### config.mk
export PLATFORM = ihp-sg13g2
export DESIGN_NAME = imm_encoder
export DESIGN_NICKNAME = d
export VERILOG_FILES = /design/src/rtl/imm_encoder.sv
export SDC_FILE = /design/constraint.sdc
export NUM_CORES = 1
export LEC_CHECK = 0
export BUFFER_PORTS_ARGS = -buffer_cell sg13g2_buf_4
export CAP_MARGIN = 20
export CORE_MARGIN = 22
export CORE_UTILIZATION = 40
export CTS_CLUSTER_DIAMETER = 30
export DETAILED_ROUTE_END_ITERATION = 8
export PLACE_DENSITY_LB_ADDON = 0.1
export SYNTH_ARGS = -nofsm -noshare
export SYNTH_HDL_FRONTEND = slang
export SYNTH_SLANG_ARGS = --single-unit
### constraint.sdc
create_clock -name clk -period 1.45 [get_ports clk]
set_input_delay 0.2175 -clock clk [delete_from_list [all_inputs] [get_ports clk]]
set_output_delay 0.2175 -clock clk [all_outputs]
set_load 0.01 [all_outputs]
### src/rtl/imm_encoder.sv
// Inverse immediate extender: 32-bit value -> (imm, EOp, fit), queued in a DEPTH-entry FIFO.
// Latency: 1 cycle push-to-out_valid; in_ready drops when full, independent of out_ready.
module imm_encoder #(
    parameter int DEPTH = 2,
    parameter int CNT_W = 8
) (
    input  logic             clk,
    input  logic             rst_n,
    input  logic             in_valid,
    output logic             in_ready,
    input  logic [31:0]      in_value,
    output logic             out_valid,
    input  logic             out_ready,
    output logic [15:0]      out_imm,
    output logic [1:0]       out_eop,
    output logic             out_fit,
    output logic [CNT_W-1:0] miss_cnt
);

    localparam int PTR_W  = (DEPTH > 1) ? $clog2(DEPTH) : 1;
    localparam int OCC_W  = $clog2(DEPTH + 1);

    typedef struct packed {
        logic [15:0] imm;
        logic [1:0]  eop;
        logic        fit;
    } res_t;

    res_t             mem_q [DEPTH];
    res_t             mem_d [DEPTH];
    logic [PTR_W-1:0] wr_ptr_q, wr_ptr_d;
    logic [PTR_W-1:0] rd_ptr_q, rd_ptr_d;
    logic [OCC_W-1:0] count_q, count_d;
    logic [CNT_W-1:0] miss_cnt_q, miss_cnt_d;

    res_t res_enc;
    res_t head;
    logic push;
    logic pop;

    function automatic logic [PTR_W-1:0] ptr_inc(input logic [PTR_W-1:0] p);
        return (p == PTR_W'(DEPTH - 1)) ? '0 : p + 1'b1;
    endfunction

    // Priority order matters: a value matching several EOps takes the first one.
    always_comb begin
        res_enc = '{imm: in_value[15:0], eop: 2'b00, fit: 1'b0};
        if (&in_value[31:15] || ~|in_value[31:15]) begin
            res_enc.fit = 1'b1;
        end else if (~|in_value[31:16]) begin
            res_enc.eop = 2'b01;
            res_enc.fit = 1'b1;
        end else if (~|in_value[15:0]) begin
            res_enc.imm = in_value[31:16];
            res_enc.eop = 2'b10;
            res_enc.fit = 1'b1;
        end else if (~|in_value[1:0] && (&in_value[31:17] || ~|in_value[31:17])) begin
            res_enc.imm = in_value[17:2];
            res_enc.eop = 2'b11;
            res_enc.fit = 1'b1;
        end
    end

    assign in_ready  = (count_q < OCC_W'(DEPTH));
    assign out_valid = (count_q != '0);
    assign push      = in_valid & in_ready;
    assign pop       = out_valid & out_ready;

    always_comb begin
        mem_d      = mem_q;
        wr_ptr_d   = wr_ptr_q;
        rd_ptr_d   = rd_ptr_q;
        count_d    = count_q;
        miss_cnt_d = miss_cnt_q;
        if (push) begin
            mem_d[wr_ptr_q] = res_enc;
            wr_ptr_d        = ptr_inc(wr_ptr_q);
            if (!res_enc.fit && (miss_cnt_q != '1)) begin
                miss_cnt_d = miss_cnt_q + 1'b1;
            end
        end
        if (pop) begin
            rd_ptr_d = ptr_inc(rd_ptr_q);
        end
        case ({push, pop})
            2'b10:   count_d = count_q + 1'b1;
            2'b01:   count_d = count_q - 1'b1;
            default: count_d = count_q;
        endcase
    end

    always_ff @(posedge clk) begin
        if (!rst_n) begin
            wr_ptr_q   <= '0;
            rd_ptr_q   <= '0;
            count_q    <= '0;
            miss_cnt_q <= '0;
        end else begin
            wr_ptr_q   <= wr_ptr_d;
            rd_ptr_q   <= rd_ptr_d;
            count_q    <= count_d;
            miss_cnt_q <= miss_cnt_d;
        end
    end

    // Payload storage is never reset; out_valid gating hides stale entries.
    always_ff @(posedge clk) begin
        if (rst_n) begin
            mem_q <= mem_d;
        end
    end

    assign head     = mem_q[rd_ptr_q];
    assign out_imm  = out_valid ? head.imm : '0;
    assign out_eop  = out_valid ? head.eop : '0;
    assign out_fit  = out_valid ? head.fit : 1'b0;
    assign miss_cnt = miss_cnt_q;

endmodule
==> metrics.yaml, run 1 <==
outcome:
  outcome: "finished, final reports clean"
placement:
  dp_hpwl_mm: 10.6
  io_buffers: 64
  pre_cts_slack_ns: -0.0673
  routabilityCongestion: 0.507
  placed_cell_area_um2: 7300
synth:
  yosysWarnings: 1
  synthCells: 373
  postSynthAreaPerCell_um2: 15.3
  synthXorXnorAreaFrac: 0.00763
  synth_comb_area_leader: "simple AND/OR/NAND/NOR gates"
  ys_seq_area_frac: 0.429
  synth_mux_area_frac: 0.0191
  synth_cell_type_count: 32
  syn_area_um2: 5710
  yosys.area_share.simple: 0.300
  ys_ff_latch: 50
  synth_compound_area_frac: 0.157
floorplan:
  io_pins: 65
  tap_cells: 0
  core_area_um2: 13900
  die_w_um: 163
  dieHeight_um: 163
  start_util: 0.409
  design.die.area_um2: 26700
  rows: 31
clock_network:
  cts_tree: "built"
  clk_latency_ns: 0.23
  clk_pin_slew_ns: 0.05
  cts_root_buf: "buf_4"
  clk_path_buf_depth: 2
  hold_buffers: 0
  cts_sinks: 50
  htreeDepth: 3
  cts_buffers: 9
critical_path:
  r2r_start: "miss_cnt[2]"
  worstSetupPathType: "input pin to register"
  worst_ep_arrival_time_ns: 1.38
  crit_start: "in_value[28]"
  worstPathRequired_ns: 1.54
  startpoint_type: "input pin"
  cp_max_fo: 6
  crit_path_end_kind: "register"
  r2r_slack_ns: 0.18
  reg2reg_to: "miss_cnt[4]"
  worstSetupEndpoint: "mem_q[15]"
  reg2regPathDepth: 8
timing:
  fmax_mhz: 775
  worst_pin_slew_ns: 0.220
  drv_fanout: 0
  period_share: 0.890
  rsz0062_at_grt: "no"
  min_period_ns: 1.29
  skew_ns: 0.00612
  report.final.slew_viol_count: 0
  finalHoldViolCount: 0
  relSlewSlack: 0.912
  setup_viol: 0
  worst_slack_ns: 0.160
global_routing:
  antenna_found_initial: 0
  grt_pass1_vias: 3166
  grt_overflow: 0
  grt_pass1_wl_mm: 20.4
  grt.total_usage: 0.0676
  grt_max_degree: 9
route:
  wl_metal2_mm: 7.24
  metal4_length_um: 409
  route.detailed.drc: 0
  wl_metal3_mm: 5.28
  dr.pass1.iters: 4
  routed-via-count: 3138
  wire_per_inst_um: 23.5
  vias_per_cell: 5.68
  drt_iter0_drc: 176
  antenna_left: 0
  routed_wl_mm: 13.0
final_layout:
  regArea_um2: 2450
  final_net_count: 584
  layout_commonest_cell: "buf_4"
  multiInputGateArea_um2: 2760
  fillers: 828
  drive_gt1_frac: 0.185
  utilization: 0.536
  antennaDiodeCount: 0
  final_design_area_no_fill_um2: 7480
  syn_to_final_growth_pct: 31.0
  layout_common_cells: "buf_4, buf_1, tiehi, dfrbpq_1, nand2_1"
min_path:
  hold_path.class: "input pin to register"
pwr:
  peakVddDrop_mv: 14.4
  power.leakage_uw: 0.440
  power_uw: 3300
  powerDensity_nw_per_um2: 441
job:
  cap_violations: 0
-- metrics by stage --
| stage | instances | hold WS (ns) | setup TNS (ns) |
|---|---|---|---|
| 2_1_floorplan | 422 | 0.263 | 0 |
| 3_3_place_gp | 535 | 0.274 | -0.260 |
| 3_5_place_dp | 535 | 0.279 | -0.828 |
| 4_1_cts | 550 | 0.148 | 0 |
| 5_1_grt | 552 | 0.133 | 0 |
| 6_report | 552 | 0.162 | 0 |
-- critical path, cell delays in order --
cell      delay (ns)
buf_4           0.06
or4_1           0.24
nor4_2          0.14
a21oi_2         0.10
nor4_2          0.21
buf_2           0.16
buf_2           0.12
nor4_1          0.05
a221oi_1        0.09
-- cell usage after synthesis --
library cell	number	area (um^2)
buf_4	5	72.6
and3_1	3	38.1
tiehi	1	7.26
mux2_1	6	109
xnor2_1	3	43.5
nor2b_1	6	54.4
o21ai_1	20	181
a22oi_1	5	54.2
buf_2	2	18.1
nor2_1	6	43.5
nand3_1	7	63.5
buf_16	2	90.7
nand4_1	7	76.2
a21o_1	1	12.7
nand2b_1	22	200
buf_1	14	102
or3_1	4	50.8
inv_1	30	163
and2_1	20	181
or4_1	2	29.0
buf_8	2	47.2
nor4_1	26	283
a21oi_1	28	254
dfrbpq_1	50	2450
or2_1	1	9.07
nor3_1	26	236
a21oi_2	1	14.5
a221oi_1	26	377
nor4_2	6	131
nand3b_1	1	12.7
and4_1	2	29.0
nand2_1	38	276
-- flip-flops by register name, summed over array words and instances (netlist names) --
register  count
wr_ptr_q      1
miss_cnt      8
count_q       2
rd_ptr_q      1
mem_q        38
-- kinds of logic after synthesis --
| family | Yosys count |
|---|---|
| AO/OA/AOI/OAI | 81 |
| XOR/XNOR | 3 |
| buffers and inverters | 55 |
| flip-flops | 50 |
| multiplexers | 6 |
| other | 1 |
| AND/OR/NAND/NOR | 177 |
-- metal layers --
metal	vias to the layer above	global-route usage	part of all wire
Metal1	1701	-	-
Metal2	1366	0.181	0.56
Metal3	67	0.0991	0.41
Metal4	4	0.000173	0.032
Metal5	-	0	0.0044
-- where the power goes --
part	total (uW)	internal [uW]	switching, uW
combinational	534	276	258
sequential	2210	2130	74.0
clock	559	242	317
total	3300	2650	650
-- worst min-delay path by stage --
stage	slack, ns	from	depth (start not counted)	to
global placement	0.27	mem_q[1]	2	mem_q[1]
detailed placement	0.28	mem_q[4]	2	mem_q[4]
floorplan	0.26	mem_q[0]	2	mem_q[0]
CTS	0.15	rst_n	2	count_q[1]
finish	0.16	rst_n	2	rd_ptr_q
global route	0.13	rst_n	2	rd_ptr_q
-- timing repair --
action                     CTS  global route
setup buffers                0             2
gates resized for setup      0             1
setup endpoints to repair    0             4
-- area by class of cell --
cell class,count,share of cell area
Clock buffer,9,0.0175
Tie cell,50,0.0485
Inverter,30,0.0218
Multi-Input combinational cell,267,0.369
Clock inverter,6,0.00437
Sequential cell,50,0.328
Timing Repair Buffer,140,0.211
Note: power is estimated with default switching activity, not from simulation.
==> run 2, diff against run 1 <==
Settings changed: CORE_UTILIZATION 40 to 45.
==> metrics.yaml, run 2 (synthesis gave the netlist of run 1 again) <==
timing:
  worst_pin_slew_ns: 0.244  # +0.0241 ns
  skew_ns: 0.00503  # -0.00108 ns
  rsz0062_at_grt: "no"
  setup_viol: 0  # unchanged
  relSlewSlack: 0.903  # -0.00962
  min_period_ns: 1.32  # +0.0262 ns
  drv_fanout: 0  # unchanged
  report.final.slew_viol_count: 0  # unchanged
  finalHoldViolCount: 0  # unchanged
  fmax_mhz: 759  # -2.0%
  worst_slack_ns: 0.133  # -0.0262 ns
  period_share: 0.908  # +0.0181
  tns_ns: 0  # unchanged
final_layout:
  drive_gt1_frac: 0.181  # -0.00378
  layout_common_cells: "buf_4, buf_1, dfrbpq_1, tiehi, nand2_1"
  syn_to_final_growth_pct: 32.3
  largest_reg_flops: 38  # unchanged
  largest-register: "mem_q"
  layout_commonest_cell: "buf_4"
  antennaDiodeCount: 0  # unchanged
  final_design_area_no_fill_um2: 7560  # +1.0%
  final_net_count: 590  # +1.0%
route:
  drt_iter0_drc: 198  # +13%
  dr.pass1.iters: 4  # unchanged
  routed_wl_mm: 13.0  # -0.18%
  vias_per_cell: 5.75  # +1.2%
  routed-via-count: 3209  # +2.3%
  route.detailed.drc: 0  # unchanged
  wire_per_inst_um: 23.2  # -1.3%
  antenna_left: 0  # unchanged
floorplan:
  die_w_um: 157  # -4.2%
  core_area_um2: 12300  # -12%
  dieHeight_um: 157  # -4.2%
  tap_cells: 0  # unchanged
  start_util: 0.464  # +0.0544
  io_pins: 65  # unchanged
  rows: 29  # -6.5%
  design.die.area_um2: 24500  # -8.2%
critical_path:
  worstPathRequired_ns: 1.56  # +0.02 ns
  startpoint_type: "input pin"
  r2r_start: "miss_cnt[2]"
  reg2reg_to: "miss_cnt[0]"
  crit_path_end_kind: "register"
  worst_ep_arrival_time_ns: 1.43  # +0.05 ns
  worstSetupPathType: "input pin to register"
  cp_max_fo: 5  # -1
  reg2regPathDepth: 8  # unchanged
  r2r_slack_ns: 0.21  # +0.03 ns
clock_network:
  cts_root_buf: "buf_4"
  clk_pin_slew_ns: 0.05  # about the same
  htreeDepth: 3  # unchanged
  clk_latency_ns: 0.23  # about the same
  cts_sinks: 50  # unchanged
  cts_tree: "built"
  clk_path_buf_depth: 2  # unchanged
  cts_buffers: 9  # unchanged
pwr:
  peakVddDrop_mv: 7.29  # -50%
  power.leakage_uw: 0.335  # -24%
  power_uw: 3300  # +0.14%
  powerDensity_nw_per_um2: 437  # -0.90%
placement:
  routabilityCongestion: 0.498  # -1.8%
  placed_cell_area_um2: 7360  # +0.95%
  dp_hpwl_mm: 10.7  # +0.56%
  io_buffers: 64  # unchanged
  pre_cts_slack_ns: -0.0850  # -0.0178 ns
job:
  cap_violations: 0  # unchanged
global_routing:
  grt_pass1_vias: 3275  # +3.4%
  grt_pass1_wl_mm: 20.7  # +1.2%
  grt.total_usage: 0.0751  # +0.00744
  antenna_found_initial: 0  # unchanged
  grt_overflow: 0  # unchanged
  grt_max_degree: 9  # unchanged
outcome:
  outcome: "finished, final reports clean"
min_path:
  hold_depth: 2  # unchanged
  worstHoldStart: "rst_n"
  hold_path.class: "input pin to register"
  holdPathEnd: "miss_cnt[0]"
[run 2: changes by cell type in the layout (fill, tap and decap cells not counted)]
cell / previous run / this run
nor2_1: 6 / 5
dfrbpq_2: 1 / 0
dfrbpq_1: 49 / 50
buf_2: 17 / 13
nor2_2: 0 / 1
buf_1: 55 / 62
buf_4: 73 / 74
buf_8: 4 / 6
[run 2: worst max path at each step]
stage / from / to / depth (start not counted) / slack (ns)
after global placement: in_value[28] / mem_q[36] / 8 / -0.02
after CTS: count_q[1] / out_imm[7] / 4 / 0.07
final: in_value[28] / mem_q[17] / 8 / 0.13
after floorplan: in_value[28] / mem_q[30] / 8 / 0.07
after detailed placement: in_value[28] / mem_q[7] / 9 / -0.09
after global routing: rd_ptr_q / out_imm[8] / 5 / 0.08
[run 2: worst max-delay path, cell delays in order]
cell and delay (ns):
buf_4 0.06, or4_1 0.23, nor4_2 0.14, buf_1 0.16
a21o_1 0.13, a221oi_1 0.08, nor4_1 0.25, mux2_1 0.16
[run 2: report_power, final]
part,internal [uW],switching (uW)
clock network,242,316
logic,278,263
registers,2130,73.3
[run 2: area by class of cell]
class / instances / area [um^2]
multi-input cells: 267 / 2760
tie cells: 50 / 363
flip-flops and latches: 50 / 2450
fillers: 690 / 4760
repair buffers: 146 / 1650
clock buffers: 9 / 131
inverters: 30 / 163
clock inverters: 6 / 32.7
[run 2: through the flow]
stage	std cells	util	hold slack, ns
CTS	555	0.611	0.143
finish	558	0.614	0.156
global placement	540	0.598	0.274
detailed placement	540	0.598	0.277
global route	558	0.614	0.127
floorplan	422	-	0.263
[run 2: routing by layer]
metal,up-vias,wire length [um],global-route usage
Metal5,-,0,0
Metal4,0,417,0.000380
Metal3,67,5370,0.110
Metal2,1431,7170,0.202
Metal1,1711,-,-
[run 2: what timing repair did]
action,4_1_cts,5_1_grt
gates resized for setup,0,1
setup endpoints to repair,0,10
setup buffers,0,3
hold buffers,0,0
==> run 3, diff against run 2 <==
Settings changed: CORE_ASPECT_RATIO set to 2.
==> metrics.yaml, run 3 (synthesis gave the netlist of run 1 again) <==
min_path:
  hold_depth: 2  # unchanged
  hold_path.class: "input pin to register"
pwr:
  peakVddDrop_mv: 8.99  # +23%
  power_uw: 3570  # +8.2%
  power.leakage_uw: 0.337  # +0.54%
  internal_power_uw: 2880  # +8.7%
  power_frac_clock: 0.229  # +0.060
  sw_frac_of_total: 0.194  # -0.00381
  combPwrFrac: 0.150  # -0.014
  power.switching_uw: 692  # +6.1%
  p_seq_frac: 0.621  # -0.046
  powerDensity_nw_per_um2: 478  # +9.4%
clock_network:
  cts_root_buf: "buf_8"
  htreeDepth: 3  # unchanged
  cts_buffers: 9  # unchanged
  cts_sinks: 50  # unchanged
  clk_path_buf_depth: 2  # unchanged
  clk_pin_slew_ns: 0.03  # -0.02 ns
  cts_tree: "built"
  clk_latency_ns: 0.18  # -0.05 ns
floorplan:
  dieHeight_um: 203  # +30%
  core_area_um2: 12300  # -0.31%
  tap_cells: 0  # unchanged
  io_pins: 65  # unchanged
  start_util: 0.465  # +0.00144
  design.die.area_um2: 25100  # +2.4%
  rows: 41  # +41%
  die_w_um: 124  # -21%
critical_path:
  worst_ep_arrival_time_ns: 1.38  # -0.05 ns
  critPathTopFamily: "simple AND/OR/NAND/NOR gates"
  crit_path_end_kind: "register"
  slowest_delay_ns: 0.23  # -0.02 ns
  path_cells: "buf_4 > or4_1 > nor4_2 > a21oi_2 > nor4_2 > buf_8 > buf_2 > nor4_1 > a221oi_1"
  crit_top_cell: "nor4_2"
  startpoint_type: "input pin"
  cp_max_fo: 8  # +3
  cp.depth: 9  # +1
  reg2regPathDepth: 8  # unchanged
  worstPathRequired_ns: 1.48  # -0.08 ns
  slowest_stage: "or4_1"
  crit_buf_inv: 3  # +1
  worstSetupPathType: "input pin to register"
final_layout:
  final_net_count: 573  # -2.9%
  largest-register: "mem_q"
  layout_commonest_cell: "buf_4"
  utilization: 0.609  # -0.00490
  layout_common_cells: "buf_4, dfrbpq_1, tiehi, buf_1, nand2_1"
  syn_to_final_growth_pct: 30.9
  post_layout_nonfiller_instances: 541  # -3.0%
  fillers: 706  # +2.3%
  antennaDiodeCount: 0  # unchanged
  largest_reg_flops: 38  # unchanged
  drive_gt1_frac: 0.183  # +0.00199
timing:
  worst_slack_ns: 0.102  # -0.0310 ns
  setup_viol: 0  # unchanged
  finalHoldViolCount: 0  # unchanged
  drv_fanout: 0  # unchanged
  worst_pin_slew_ns: 0.224  # -0.0202 ns
  rsz0062_at_grt: "no"
  report.final.slew_viol_count: 0  # unchanged
  min_period_ns: 1.35  # +0.0310 ns
  relSlewSlack: 0.911  # +0.00806
  period_share: 0.929  # +0.0214
  tns_ns: 0  # unchanged
  skew_ns: 0.00687  # +0.00184 ns
  fmax_mhz: 742  # -2.3%
global_routing:
  grt.total_usage: 0.0761  # +0.000973
  grt_max_degree: 9  # unchanged
  grt_pass1_vias: 3155  # -3.7%
  grt_pass1_wl_mm: 21.0  # +1.6%
  antenna_found_initial: 0  # unchanged
  grt_overflow: 0  # unchanged
job:
  cap_violations: 0  # unchanged
route:
  route.detailed.drc: 0  # unchanged
  routed-via-count: 3232  # +0.72%
  wire_per_inst_um: 24.6  # +6.0%
  vias_per_cell: 5.97  # +3.9%
  routed_wl_mm: 13.3  # +2.7%
  drt_iter0_drc: 173  # -13%
  dr.pass1.iters: 4  # unchanged
  antenna_left: 0  # unchanged
outcome:
  outcome: "finished, final reports clean"
placement:
  io_buffers: 64  # unchanged
  dp.cells: 524  # -3.0%
  pre_cts_slack_ns: -0.0607  # +0.0244 ns
  routabilityCongestion: 0.551  # +11%
  dp_hpwl_mm: 11.2  # +4.7%
run 3: cell count changes in the layout (fill, tap and decap cells not counted), sizes merged:
cell  delta
buf     -17
run 3: area by class of cell:
type / instances / area, um^2 / area share
clock buffer: 9 / 212 / 0.0284
clock inverter: 6 / 32.7 / 0.00437
inverter: 30 / 163 / 0.0219
multi-input combinational: 267 / 2760 / 0.370
sequential: 50 / 2450 / 0.328
tie: 50 / 363 / 0.0486
timing repair buffer: 129 / 1490 / 0.199
run 3: final timing paths:
| check | start | endpoint | slack (ns) |
|---|---|---|---|
| max | in_value[28] | mem_q[29] | 0.10 |
| min | rst_n | miss_cnt[0] | 0.22 |
| max reg2reg | miss_cnt[3] | miss_cnt[0] | 0.20 |
| min reg2reg | mem_q[16] | mem_q[16] | 0.28 |
run 3: power groups by stage:
stage | clock (uW) | combinational (uW) | sequential, uW
global placement | 0 | 534 | 2230
floorplan | 0 | 297 | 2210
finish | 820 | 536 | 2220
CTS | 840 | 539 | 2220
global route | 891 | 598 | 2240
detailed placement | 0 | 536 | 2240
run 3: timing repair:
action,4_1_cts,5_1_grt
gates resized for setup,0,1
setup endpoints to repair,0,6
hold buffers,0,0
setup buffers,0,2
run 3: per-stage QoR:
step / cell area (um^2) / hold slack (ns)
finish: 7470 / 0.217
global route: 7470 / 0.205
CTS: 7450 / 0.209
floorplan: 6070 / 0.263
global placement: 7210 / 0.275
detailed placement: 7210 / 0.279
run 3: per-layer routing:
layer   GRT usage  share of wire  routed length, um  vias up
Metal5          0        0.00090                 12        -
Metal4          0          0.041                546        2
Metal3      0.108           0.41               5520      109
Metal2      0.209           0.54               7240     1438
Metal1          -              -                  -     1683
